[config.mk]
export PLATFORM = ihp-sg13g2
export DESIGN_NAME = dmem_arbiter
export DESIGN_NICKNAME = d
export VERILOG_FILES = /design/src/rtl/klp32_pkg.sv /design/src/rtl/arb_starve_ctr.sv /design/src/rtl/dmem_arbiter.sv
export SDC_FILE = /design/constraint.sdc
export NUM_CORES = 1
export LEC_CHECK = 0
export BUFFER_PORTS_ARGS = -buffer_cell sg13g2_buf_4
export CORE_MARGIN = 22
export CORE_UTILIZATION = 53
export CTS_BUF_LIST = sg13g2_buf_4 sg13g2_buf_8
export DETAILED_ROUTE_END_ITERATION = 6
export PLACE_DENSITY = 0.95
export SYNTH_ARGS = -nofsm -noshare
export SYNTH_HDL_FRONTEND = slang
export SYNTH_SLANG_ARGS = --single-unit
[constraint.sdc]
create_clock -name clk -period 4.1 [get_ports clk]
set_clock_uncertainty 0.15 [all_clocks]
set_input_delay 0.615 -clock clk [delete_from_list [all_inputs] [get_ports clk]]
set_output_delay 0.615 -clock clk [all_outputs]
set_load 0.01 [all_outputs]
[src/rtl/klp32_pkg.sv]
// klp32_pkg: shared types and limits for the data-memory arbiter
package klp32_pkg;
  typedef enum logic [1:0] {IDLE, ACCESS, WAIT, RESP} arb_state_t;
  typedef enum logic {REQ_CPU, REQ_DBG} req_id_t;
  localparam int MEM_LAT_MAX = 8;
  localparam int STARVE_MAX_LIM = 15;
endpackage

[src/rtl/arb_starve_ctr.sv]
// arb_starve_ctr: CPU-first priority pick with a saturating debug-starvation counter
module arb_starve_ctr
  import klp32_pkg::*;
#(
  parameter int STARVE_MAX = 4
) (
  input  logic    clk,
  input  logic    reset,
  input  logic    arbEn,
  input  logic    cpuReq,
  input  logic    dbgReq,
  output logic    grantValid,
  output req_id_t grantId
);
  localparam int CNT_W = $clog2(STARVE_MAX_LIM + 1);
  localparam logic [CNT_W-1:0] LIMIT = CNT_W'(STARVE_MAX);
  logic [CNT_W-1:0] starveCnt;
  logic cpuWins;
  // CPU wins until dbg has lost LIMIT times in a row; a lone CPU request always wins
  always_comb begin
    cpuWins = cpuReq && (starveCnt < LIMIT || !dbgReq);
    grantValid = cpuReq || dbgReq;
    grantId = REQ_DBG;
    if (cpuWins) grantId = REQ_CPU;
  end
  // count consecutive dbg losses, clear once dbg is served
  always_ff @(posedge clk or negedge reset)
    if (!reset) starveCnt <= '0;
    else if (arbEn && grantValid)
      starveCnt <= !cpuWins ? '0 : (dbgReq && starveCnt < LIMIT) ? starveCnt + 1'b1 : starveCnt;
endmodule

[src/rtl/dmem_arbiter.sv]
// dmem_arbiter: shares one fixed-latency data memory between the core and the debug port
module dmem_arbiter
  import klp32_pkg::*;
#(
  parameter int ADDR_W     = 32,
  parameter int DATA_W     = 32,
  parameter int MEM_LAT    = 1,
  parameter int STARVE_MAX = 4
) (
  input  logic              clk,
  input  logic              reset,
  input  logic              cpu_req,
  input  logic              cpu_we,
  input  logic [ADDR_W-1:0] cpu_addr,
  input  logic [DATA_W-1:0] cpu_wdata,
  output logic [DATA_W-1:0] cpu_rdata,
  output logic              cpu_ready,
  input  logic              dbg_req,
  input  logic              dbg_we,
  input  logic [ADDR_W-1:0] dbg_addr,
  input  logic [DATA_W-1:0] dbg_wdata,
  output logic [DATA_W-1:0] dbg_rdata,
  output logic              dbg_ack,
  output logic              mem_en,
  output logic              mem_we,
  output logic [ADDR_W-1:0] mem_addr,
  output logic [DATA_W-1:0] mem_wdata,
  input  logic [DATA_W-1:0] mem_rdata,
  output logic              arb_busy
);
  localparam int LAT_W = $clog2(MEM_LAT_MAX);
  localparam logic [LAT_W-1:0] LAT_INIT = LAT_W'(MEM_LAT - 1);
  arb_state_t state, nextState;
  req_id_t grantId, winner;
  logic grantValid, latchWe, lastBeat;
  logic [ADDR_W-1:0] latchAddr;
  logic [DATA_W-1:0] latchWdata;
  logic [LAT_W-1:0] latCnt;

  arb_starve_ctr #(.STARVE_MAX(STARVE_MAX)) uStarve (
    .clk(clk),
    .reset(reset),
    .arbEn(state == IDLE),
    .cpuReq(cpu_req),
    .dbgReq(dbg_req),
    .grantValid(grantValid),
    .grantId(grantId)
  );

  assign lastBeat = state == WAIT && latCnt == '0;
  assign mem_addr = latchAddr;
  assign mem_wdata = latchWdata;

  // state register
  always_ff @(posedge clk or negedge reset)
    if (!reset) state <= IDLE;
    else state <= nextState;

  // next-state: one access beat, MEM_LAT wait beats, one response beat
  always_comb begin
    nextState = state;
    case (state)
      IDLE:    if (grantValid) nextState = ACCESS;
      ACCESS:  nextState = WAIT;
      WAIT:    if (latCnt == '0) nextState = RESP;
      default: nextState = IDLE;
    endcase
  end

  // outputs decoded from state and the latched winner
  always_comb begin
    mem_en = state == ACCESS;
    mem_we = state == ACCESS && latchWe;
    cpu_ready = state == RESP && winner == REQ_CPU;
    dbg_ack = state == RESP && winner == REQ_DBG;
    arb_busy = state != IDLE;
  end

  // latch the winning request so requesters may change fields after completion
  always_ff @(posedge clk or negedge reset)
    if (!reset) begin
      winner <= REQ_CPU;
      latchWe <= 1'b0;
      latchAddr <= '0;
      latchWdata <= '0;
    end else if (state == IDLE && grantValid) begin
      winner <= grantId;
      latchWe <= grantId == REQ_CPU ? cpu_we : dbg_we;
      latchAddr <= grantId == REQ_CPU ? cpu_addr : dbg_addr;
      latchWdata <= grantId == REQ_CPU ? cpu_wdata : dbg_wdata;
    end

  // memory latency countdown, loaded in the access beat
  always_ff @(posedge clk or negedge reset)
    if (!reset) latCnt <= '0;
    else if (state == ACCESS) latCnt <= LAT_INIT;
    else if (state == WAIT && latCnt != '0) latCnt <= latCnt - 1'b1;

  // capture read data for the winner on the last wait beat; writes leave both untouched
  always_ff @(posedge clk or negedge reset)
    if (!reset) begin
      cpu_rdata <= '0;
      dbg_rdata <= '0;
    end else if (lastBeat && !latchWe) begin
      if (winner == REQ_CPU) cpu_rdata <= mem_rdata;
      else dbg_rdata <= mem_rdata;
    end
endmodule

## Yosys cells after proc, flatten, opt, wreduce, memory -nomap -nowiden

Index checks and enable logic that the tools add are counted.

- Flip-flop bits (word level): 139
- Input port bits: 166
- Output and inout port bits: 133
- Word-level logic and storage cells: 52

- $add $sub $neg: 2
- Order comparisons: 1
- Equal/unequal tests: 6
- Mux-type cells: 11
- Bitwise operators: 1
- Reductions and logical operators: 22

Operator list:

| kind | count |
|---|---|
| $mux W32 | 2 |
| $logic_and A1 B1 Y1 | 9 |
| $mux W4 | 2 |
| $reduce_and A2 Y1 | 4 |
| $mux W3 | 2 |
| $pmux W2 S3 | 1 |
| $add A4 B1 Y4 const B | 1 |
| $eq A2 B2 Y1 const B | 2 |
| $lt A4 B3 Y1 const B | 1 |
| $mux W2 | 2 |
| $ne A2 B2 Y1 const B | 2 |
| $reduce_bool A2 Y1 | 2 |
| $logic_not A3 Y1 | 1 |
| $reduce_bool A3 Y1 | 1 |
| $sub A3 B1 Y3 const B | 1 |
| $eq A2 B1 Y1 const B | 1 |
| $logic_not A1 Y1 | 2 |
| $logic_not A2 Y1 | 1 |
| $logic_or A1 B1 Y1 | 2 |
| $mux W1 | 2 |
| $ne A2 B1 Y1 const B | 1 |
| $not A1 Y1 | 1 |

## Logic depth before layout (Yosys ltp)

Gate-level depths: netlist of the first run.

- Word-level depth: 5
- Gate-level depth with buffers: 8
- Mapped depth without buffers: 4

## Hierarchy

From an unflattened synthesis of the first run, not the netlist that was laid out.

- Cell total of the unflattened synthesis: 406
- Area total of the unflattened synthesis: 11145.8 um2

By module, submodules not included:

| module | instances | cells each | area each (um2) | sequential area each (um2) |
|---|---|---|---|---|
| dmem_arbiter | 1 | 383 | 10788.3 | 6613.5 |
| arb_starve_ctr | 1 | 23 | 357.4 | 196.0 |

## Worst setup path after synthesis of the first run

OpenSTA, ideal clock, no wires.

- Path kind: input port to flip-flop
- Start point: input dbg_req
- End point: register latchAddr[10], in the netlist mem_addr[10]
- Library setup time: 127 ps
- Data arrival time: 1259 ps
- Required time: 3823 ps
- Setup slack: 2563 ps
- Stages on the path: 7
- Buffers on the path: 3
- Path through: o21ai_1 -> nand2_1 -> buf_1 -> buf_1 -> buf_1 -> nand2_1 -> a22oi_1

- Word-level cells in the longest chain between the ends: 4
- Elaborated cells between the ends (all ways): 6
- Classes of those cells: 1 x mux; 5 x reduce/logical

Ends and longest elaborated chain:

| what | line | source |
|---|---|---|
| start, declared | dmem_arbiter.sv:18 | `input logic dbg_req,` |
| $logic_not A1 Y1 | arb_starve_ctr.sv:21 | `cpuWins = cpuReq && (starveCnt < LIMIT \|\| !dbgReq);` |
| $logic_or A1 B1 Y1 | arb_starve_ctr.sv:21 |  |
| $logic_and A1 B1 Y1 | arb_starve_ctr.sv:21 |  |
| $mux W32 | dmem_arbiter.sv:89 | `latchAddr <= grantId == REQ_CPU ? cpu_addr : dbg_addr;` |
| end signal, assigned | dmem_arbiter.sv:89 |  |
| end, declared | dmem_arbiter.sv:36 | `logic [ADDR_W-1:0] latchAddr;` |

Several ways; a longest one is shown, not always the timed one.
A chain may end at the register's enable or synchronous reset.

## Worst setup path in the final report of the first run

- Start point: register state[1]
- End point: register cpu_rdata[18]

- Word-level cells in the longest chain between the ends: 4

Ends and longest elaborated chain:

| what | line | source |
|---|---|---|
| start, declared | dmem_arbiter.sv:33 | `arb_state_t state, nextState;` |
| start signal, assigned | dmem_arbiter.sv:57 | `else state <= nextState;` |
| $eq A2 B2 Y1 | dmem_arbiter.sv:50 | `assign lastBeat = state == WAIT && latCnt == '0;` |
| $logic_and A1 B1 Y1 | dmem_arbiter.sv:50 |  |
| $logic_and A1 B1 Y1 | dmem_arbiter.sv:104 | `end else if (lastBeat && !latchWe) begin` |
| $reduce_and A2 Y1 (no line) | -- |  |
| end signal, assigned | dmem_arbiter.sv:105 | `if (winner == REQ_CPU) cpu_rdata <= mem_rdata;` |
| end, declared | dmem_arbiter.sv:16 | `output logic [DATA_W-1:0] cpu_rdata,` |

No other way between the ends.

==> flow_summary.toml, run 1 <==
[global_routing]
grt_pass1_wl_mm = 49.6
gr-total-overflow = 0
grtUsageTotal = 0.127
antenna_found_initial = 0
grt_pass1_vias = 5958
grt_max_degree = 17

[clocking]
cts_tree = "built"
cts-root-buf = "buf_8"
post-cts-setup-buffers = 0
cts_max_level = 5
clkSlewWorstSetupHoldPaths_ns = 0.03
hold_buffers = 0
clkLatencyLatePin_ns = 0.29
cts_resized = 0
cts_num_sinks = 139
clockBufferDepth = 3
cts_buffers = 49

[die]
die_w_um = 188
fp-row-count = 37
die_y_um = 188
ios = 299
core-area_um2 = 20100
tap_cells = 0
die-area_um2 = 35300
floorplan.initialDensity = 0.547

[setup_path]
crit_type = "flop to flop"
end_kind = "flop"
crit_fanout = 8
critPathArrivalTime_ns = 2.11
crit_path_start = "state[1]$_DFFE_PN0P_"
worstReg2RegStart = "state[1]$_DFFE_PN0P_"
crit_path_start_kind = "flop"
cp_data_required_time_ns = 4.12

[detailed_routing]
wirelength_mm = 33.8
drc = 0
dr_wl_metal3_mm = 14.0
antenna_left = 0
wire_per_inst_um = 36.1
wl_metal2_mm = 17.8
drt_iter0_drc = 374
firstDrtPassIters = 4
wl_metal4_mm = 1.91
dr_total_vias = 5735
drt-vias-per-instance = 6.12

[cells_and_area]
fin_util = 0.825
layout_common_cells = "298 x buf_4, 139 x dfrbpq_1, 82 x inv_1"
nets = 1094
num_antenna_cells = 0
drive_gt1_frac = 0.379
multi_input_area_um2 = 3310
final_common_cell = "buf_4"
seq_area_um2 = 6810
syn_to_final_growth_pct = 50.9
num-fill-cells = 649
final_area_um2 = 16600

[power_and_ir_drop]
p_int_mw = 4.64
combPwrFrac = 0.306
leakage_nw = 407
seqPwrFrac = 0.480
switchingPower_mw = 1.63
p_per_area_nw_per_um2 = 378
finalPower_mw = 6.27
p_clk_frac = 0.214
vdd_drop_max_mv = 3.32
switching_share = 0.259

[synth]
muxShareOfSynthArea = 0.106
syn_avg_cell_area_um2 = 20.1
synth_xor_area_frac = 0
synth_area_leaders = "dfrbpq_1 62%, mux2_1 9.9%, a22oi_1 6.7%, a21oi_1 5.5%, nand2_1 4.7%"
netlist_area_um2 = 11000
seq_area_frac_synth = 0.620
syn_nets = 713
ys_seq_elements = 139
yosys.area_share.simple = 0.0653
synth_compound_area_frac = 0.130
synth.top_cell.area_share = 0.620
yosysUniqueCellTypes = 23
yosys.area.top_type = "dfrbpq_1"
synth_cells = 547
synth_comb_area_leader = "compound AO/OA/AOI/OAI gates"
yosys_warnings = 1

[place]
dpl_cell_area_um2 = 15400
portBuffers = 298
place.gp.congestion = 0.637
dpl.hpwl_mm = 26.5
dp_slack_ns = 1.89

[sta]
post-route-period-util = 0.508
setup_violations = 0
drv_fanout = 1
slew_viol_final = 0
setup_tns_ns = 0
max_freq_ghz = 0.480
worst_pin_slew_ns = 0.374
finalCriticalPeriod_ns = 2.08
hold_viol_final = 0
max-slew-margin-rel = 0.851
postLayoutSetupSlackWorst_ns = 2.02
rsz0062_at_grt = "false"

[run]
drv_cap = 0

[worst_hold_path]
min_path_type = "flop to flop"
hold_start = "uStarve.starveCnt[3]$_DFFE_PN0P_"

[status]
outcome = "finished, violations left"
violations = "max-fanout violations"
## registers in the layout, indices dropped and copies added (netlist names)
name               count
uStarve.starveCnt      4
mem_wdata             32
latchWe                1
state                  2
winner                 1
dbg_rdata             32
mem_addr              32
latCnt                 3
cpu_rdata             32
## cells in the mapped netlist
master / number
buf_2: 6
nor4_1: 1
and2_1: 5
nand3b_1: 1
o21ai_1: 8
nor2_1: 2
mux2_2: 4
a21oi_1: 66
buf_8: 6
buf_1: 26
nor2_2: 1
dfrbpq_1: 139
a21o_1: 1
a22oi_1: 68
buf_16: 2
nand3_1: 3
nand2_1: 71
mux2_1: 60
nor3_2: 2
nand2b_1: 1
inv_1: 71
and3_1: 2
nor2b_2: 1
## metal layers
layer	global-route usage	up-vias	share of wire
Metal5	0	-	0.0015
Metal4	0.0105	7	0.057
Metal3	0.185	201	0.42
Metal2	0.331	2771	0.53
Metal1	-	2756	-
## power by group through the flow
stage	Combinational, mW	Clock (mW)	Sequential, mW
2_1_floorplan	0.712	0	3.03
3_3_place_gp	1.81	0	2.96
3_5_place_dp	1.88	0	3.00
4_1_cts	1.92	1.34	3.00
5_1_grt	2.05	1.42	3.05
6_report	1.92	1.34	3.01
## worst max-delay path: stages (launching register included)
cell and delay [ns]:
dfrbpq_1 0.25, nor2b_2 0.17, nand3b_1 0.22, nor3_2 0.34
buf_1 0.32, buf_1 0.28, mux2_1 0.23
## stage by stage
stage,hold slack (ns),cells
3_5_place_dp,0.138,877
5_1_grt,0.158,937
2_1_floorplan,0.106,547
3_3_place_gp,0.125,877
6_report,0.149,937
4_1_cts,0.145,937
## worst paths after layout
| check | endpoint | slack, ns | depth (start not counted) |
|---|---|---|---|
| min in group asynchronous | dbg_rdata[15]$_DFFE_PN0P_ | 0.38 | 1 |
| hold / removal | uStarve.starveCnt[3]$_DFFE_PN0P_ | 0.15 | 1 |
| setup reg to reg | cpu_rdata[18]$_DFFE_PN0P_ | 2.02 | 6 |
| setup / recovery | cpu_rdata[18]$_DFFE_PN0P_ | 2.02 | 6 |
| max in group asynchronous | state[1]$_DFFE_PN0P_ | 2.40 | 5 |
| hold reg to reg | uStarve.starveCnt[3]$_DFFE_PN0P_ | 0.15 | 1 |
## kinds of logic (layout without fill, tap and decap cells)
kind of cell,after synthesis,count (layout)
multiplexers,64,64
AND/OR/NAND/NOR,90,90
AO/OA/AOI/OAI,143,143
buffers and inverters,111,501
flip-flops,139,139
## area by class of cell
class / instances / area share
sequential: 139 / 0.411
timing repair buffer: 370 / 0.293
multi-input combinational: 297 / 0.200
clock buffer: 49 / 0.0698
inverter: 71 / 0.0233
clock inverter: 11 / 0.00361
Note: power is estimated with default switching activity, not from simulation.
==> run 2, diff against run 1 <==
CORE_UTILIZATION = 49   (was 53)
PLACE_DENSITY = 0.93   (was 0.95)
clock period = 2.2 ns   (was 4.1 ns; I/O delays follow)
==> run 2 against run 1 <==
The run still ends with max-fanout violations unresolved. Critical path type unchanged. Power rose by 85%. Largest power group unchanged. Fmax increased by 22%. Clock-buffer cell count stayed put. Sequential share of layout area down 0.17 points. Setup slack worse by 1.5 ns. Combinational power increased by 83%. Global-route usage shrank 1.2 points. Register-to-register slack worse by 1.5 ns. Flip-flop and latch count unchanged. Clock power increased by 84%. Via count shrank 2.4%. Utilization down 6.9 points.
==> flow_summary.toml, run 2 (synthesis results as in run 1) <==
[global_routing]
gr-total-overflow = 0
antenna_found_initial = 0
grt_pass1_wl_mm = 46.5
use_metal4 = 0.000121
grt_max_degree = 17
grtUsageTotal = 0.115
use_metal2 = 0.292
grt_use_metal3 = 0.180
grt-busiest-layer = "Metal2"
grt_pass1_vias = 5636

[sta]
rsz0062_at_grt = "false"
hold_viol_final = 0
worst_pin_slew_ns = 0.337
max_freq_ghz = 0.588
finalCriticalPeriod_ns = 1.70
setup_tns_ns = 0
post-route-period-util = 0.773
max-slew-margin-rel = 0.865
drv_fanout = 1
setup_violations = 0
slew_viol_final = 0

[die]
die-area_um2 = 37500
ios = 299
tap_cells = 0
die_w_um = 194
fp-row-count = 39
die_y_um = 194
floorplan.initialDensity = 0.499
core-area_um2 = 22000

[cells_and_area]
layout_common_cells = "298 x buf_4, 139 x dfrbpq_1, 82 x inv_1"
drive_gt1_frac = 0.378
fin_util = 0.756
nets = 1103
num_antenna_cells = 0
syn_to_final_growth_pct = 51.5
final_common_cell = "buf_4"

[power_and_ir_drop]
p_clk_frac = 0.214
leakage_nw = 516
p_per_area_nw_per_um2 = 696
finalPower_mw = 11.6
p_int_mw = 8.67
seqPwrFrac = 0.482
vdd_drop_max_mv = 13.0
switchingPower_mw = 2.91
combPwrFrac = 0.304
switching_share = 0.251

[detailed_routing]
drc = 0
antenna_left = 0
wirelength_mm = 32.6
wire_per_inst_um = 34.4
dr_total_vias = 5600
firstDrtPassIters = 4
drt_iter0_drc = 325
drt-vias-per-instance = 5.92

[setup_path]
crit_type = "flop to flop"
crit_chain = "nor2b_2 > nand3b_1 > nor3_2 > buf_1 > mux2_1"
crit_fanout = 8
path_buf_inv = 1
critPathSlowestCell = "nor3_2"
path_delay_family = "simple AND/OR/NAND/NOR gates"
slowest_delay_ns = 0.31
critPathArrivalTime_ns = 1.72
end_kind = "flop"
crit_path_start_kind = "flop"
cp_data_required_time_ns = 2.22

[clocking]
cts_tree = "built"
cts_max_level = 5
post-cts-setup-buffers = 0
cts_buffers = 49
cts_num_sinks = 139
clkSlewWorstSetupHoldPaths_ns = 0.03
clkLatencyLatePin_ns = 0.30
hold_buffers = 0
cts-root-buf = "buf_8"
clockBufferDepth = 3
cts_resized = 0

[place]
portBuffers = 298
dpl.hpwl_mm = 25.5
place.gp.congestion = 0.604

[run]
drv_cap = 0

[status]
outcome = "finished, violations left"
violations = "max-fanout violations"

[worst_hold_path]
min_path_type = "input port to flop"
==> run 2: power groups by stage <==
| stage | combinational, mW | clock (mW) | sequential, mW |
|---|---|---|---|
| 4_1_cts | 3.55 | 2.49 | 5.58 |
| 2_1_floorplan | 1.33 | 0 | 5.64 |
| 6_report | 3.52 | 2.47 | 5.58 |
| 3_5_place_dp | 3.48 | 0 | 5.57 |
| 3_3_place_gp | 3.37 | 0 | 5.53 |
| 5_1_grt | 3.79 | 2.61 | 5.66 |
==> run 2: layout make-up <==
| cell class | instances | area, um^2 |
|---|---|---|
| Timing Repair Buffer | 379 | 4920 |
| Sequential cell | 139 | 6810 |
| Multi-Input combinational cell | 297 | 3310 |
| Inverter | 71 | 386 |
| Clock inverter | 11 | 59.9 |
| Clock buffer | 49 | 1160 |
| Fill cell | 818 | 5370 |
==> run 2: worst reg2reg max path, stage by stage, from the launching register on <==
cell and delay [ns]:
dfrbpq_1 0.24, nor2b_2 0.16, nand3b_1 0.18, nor3_2 0.31
buf_1 0.31, mux2_1 0.23
==> run 2: final timing paths <==
kind / from / end / slack [ns] / depth (start not counted)
max: state[1]$_DFFE_PN0P_ / cpu_rdata[9]$_DFFE_PN0P_ / 0.50 / 5
min: dbg_wdata[3] / mem_wdata[3]$_DFFE_PN0P_ / 0.05 / 3
max reg2reg: state[1]$_DFFE_PN0P_ / cpu_rdata[9]$_DFFE_PN0P_ / 0.50 / 5
min reg2reg: uStarve.starveCnt[3]$_DFFE_PN0P_ / uStarve.starveCnt[3]$_DFFE_PN0P_ / 0.13 / 1
max in group asynchronous: reset / cpu_rdata[8]$_DFFE_PN0P_ / 1.26 / 3
min in group asynchronous: reset / dbg_rdata[28]$_DFFE_PN0P_ / 0.21 / 2
==> run 2: metal layers <==
layer	up-vias	wire (um)
Metal1	2776	-
Metal2	2633	16400
Metal3	189	15000
Metal4	2	1250
Metal5	-	2
==> run 2: through the flow <==
step	instance area (um^2)	hold WS [ns]	setup WS, ns	instances
after floorplan	11000	0.106	0.825	547
after global placement	15400	0.118	0.631	886
after detailed placement	15400	0.120	0.534	886
after CTS	16600	0.0377	0.521	946
after global routing	16600	0.0327	0.392	946
final	16600	0.0530	0.498	946
==> run 3, diff against run 2 <==
clock period = 1.6 ns   (was 2.2 ns; I/O delays follow)
==> run 3 against run 2 <==
The run ends with max-fanout violations, negative setup slack unresolved. Sequential power is 41% higher. Via count increased by 26%. Wire length grew 39%. Highest routed layer is now Metal4. Clock-buffer cell count unchanged. Register-to-register slack got worse by 0.50 ns. Largest cell class is now buffers. Combinational power up 57%. Non-clock buffer count is 143 higher. Utilization increased by 10 points. Final cell count rose by 15%. Sequential share of layout area decreased by 4.9 points. Largest power group unchanged. Critical endpoint is now cpu_rdata[29]$_DFFE_PN0P_.
==> flow_summary.toml, run 3 (synthesis results as in run 1) <==
[cells_and_area]
nets = 1246
seq_area_um2 = 6810
layout_common_cells = "303 x buf_4, 139 x dfrbpq_1, 126 x dlygate4sd3_1"
num_antenna_cells = 0
final_common_cell = "buf_4"
multi_input_area_um2 = 3310
drive_gt1_frac = 0.343
syn_to_final_growth_pct = 72.0
num-fill-cells = 572

[clocking]
cts_buffers = 49
cts_num_sinks = 139
clkSlewWorstSetupHoldPaths_ns = 0.03
clockBufferDepth = 3
clkLatencyLatePin_ns = 0.30
cts_tree = "built"
cts-root-buf = "buf_8"
cts_max_level = 5

[die]
floorplan.initialDensity = 0.499
core-area_um2 = 22000
die-area_um2 = 37500
die_y_um = 194
ios = 299
fp-row-count = 39
tap_cells = 0
die_w_um = 194

[global_routing]
grt_max_degree = 17
grt_pass1_wl_mm = 60.9
gr-total-overflow = 0
grtUsageTotal = 0.153
antenna_found_initial = 0
grt_pass1_vias = 6751

[sta]
max_freq_ghz = 0.623
drv_fanout = 1
post-route-period-util = 1.00
postLayoutSetupSlackWorst_ns = -0.00566
max-slew-margin-rel = 0.873
setup_violations = 2
worst_pin_slew_ns = 0.317
finalCriticalPeriod_ns = 1.61
setup_tns_ns = -0.00701
hold_viol_final = 0
slew_viol_final = 0

[detailed_routing]
dr_total_vias = 7046
firstDrtPassIters = 5
wire_per_inst_um = 41.7
wirelength_mm = 45.4
drt_iter0_drc = 777
antenna_left = 0
drt-vias-per-instance = 6.47
drc = 0

[place]
place.gp.congestion = 0.604
dpl.hpwl_mm = 26.6
portBuffers = 298
dp_slack_ns = -0.0306

[worst_hold_path]
min_path_type = "input port to flop"

[setup_path]
crit_type = "flop to flop"
ff2ff_setup_slack_ns = -0.006
crit_path_start_kind = "flop"
end_kind = "flop"
cp_data_required_time_ns = 1.64
crit_fanout = 8
critPathArrivalTime_ns = 1.64

[power_and_ir_drop]
p_per_area_nw_per_um2 = 897
vdd_drop_max_mv = 21.4
leakage_nw = 444

[run]
drv_cap = 0

[status]
violations = "max-fanout violations, negative setup slack"
outcome = "finished, violations left"
## run 3: changes by cell type in the layout (fill, tap and decap cells not counted)
cell and delta:
buf_1 +1, buf_2 +10, buf_4 +5, buf_8 +1, dlygate4sd3_1 +126
## run 3: report_power, final
part	internal, mW	switching [mW]
sequential	6.97	0.871
combinational	2.93	2.60
clock	2.26	1.32
total	12.2	4.79
## run 3: metal layers
| metal | wire length, um | vias to the layer above | share of wire | track usage |
|---|---|---|---|---|
| Metal5 | 0 | - | 0 | 0 |
| Metal4 | 4250 | 0 | 0.094 | 0.0181 |
| Metal3 | 18500 | 512 | 0.41 | 0.214 |
| Metal2 | 22700 | 3466 | 0.50 | 0.406 |
| Metal1 | - | 3068 | - | - |
## run 3: final cells by class
cell class,count,share of cell area
Timing Repair Buffer,522,0.380
Sequential cell,139,0.360
Multi-Input combinational cell,297,0.175
Clock buffer,49,0.0612
Inverter,71,0.0205
Clock inverter,11,0.00317
## run 3: critical path, stage by stage (launching register included)
cell and delay, ns:
dfrbpq_1 0.24, nor2b_2 0.11, nand3b_1 0.11, buf_4 0.11, nor3_2 0.14, buf_2 0.21
buf_1 0.20, mux2_1 0.22
## run 3: path summary, 6_finish.rpt
check / start / to / cells past startpoint
max: state[0]$_DFFE_PN0P_ / cpu_rdata[29]$_DFFE_PN0P_ / 7
min: cpu_wdata[20] / mem_wdata[20]$_DFFE_PN0P_ / 3
max reg2reg: state[0]$_DFFE_PN0P_ / cpu_rdata[29]$_DFFE_PN0P_ / 7
min reg2reg: uStarve.starveCnt[3]$_DFFE_PN0P_ / uStarve.starveCnt[3]$_DFFE_PN0P_ / 1
max in group asynchronous: reset / mem_addr[10]$_DFFE_PN0P_ / 3
min in group asynchronous: reset / latCnt[1]$_DFFE_PN0P_ / 2
## run 3: what timing repair did
item,in CTS,in global routing
endpoints found under the hold margin,101,7
pin swaps,1,0
gates resized for setup,0,4
gates cloned,0,0
hold buffers,121,5
setup buffers,1,1
setup endpoints to repair,13,46
## run 3: stage by stage
stage	utilization	power, mW	area (um^2)	hold slack, ns	cells
2_1_floorplan	-	9.58	11000	0.106	547
5_1_grt	0.858	17.5	18900	-0.00812	1089
4_1_cts	0.854	16.4	18800	0.000814	1083
3_5_place_dp	0.708	12.6	15600	0.126	901
6_report	0.858	16.9	18900	0.00461	1089
3_3_place_gp	0.707	12.3	15600	0.115	898
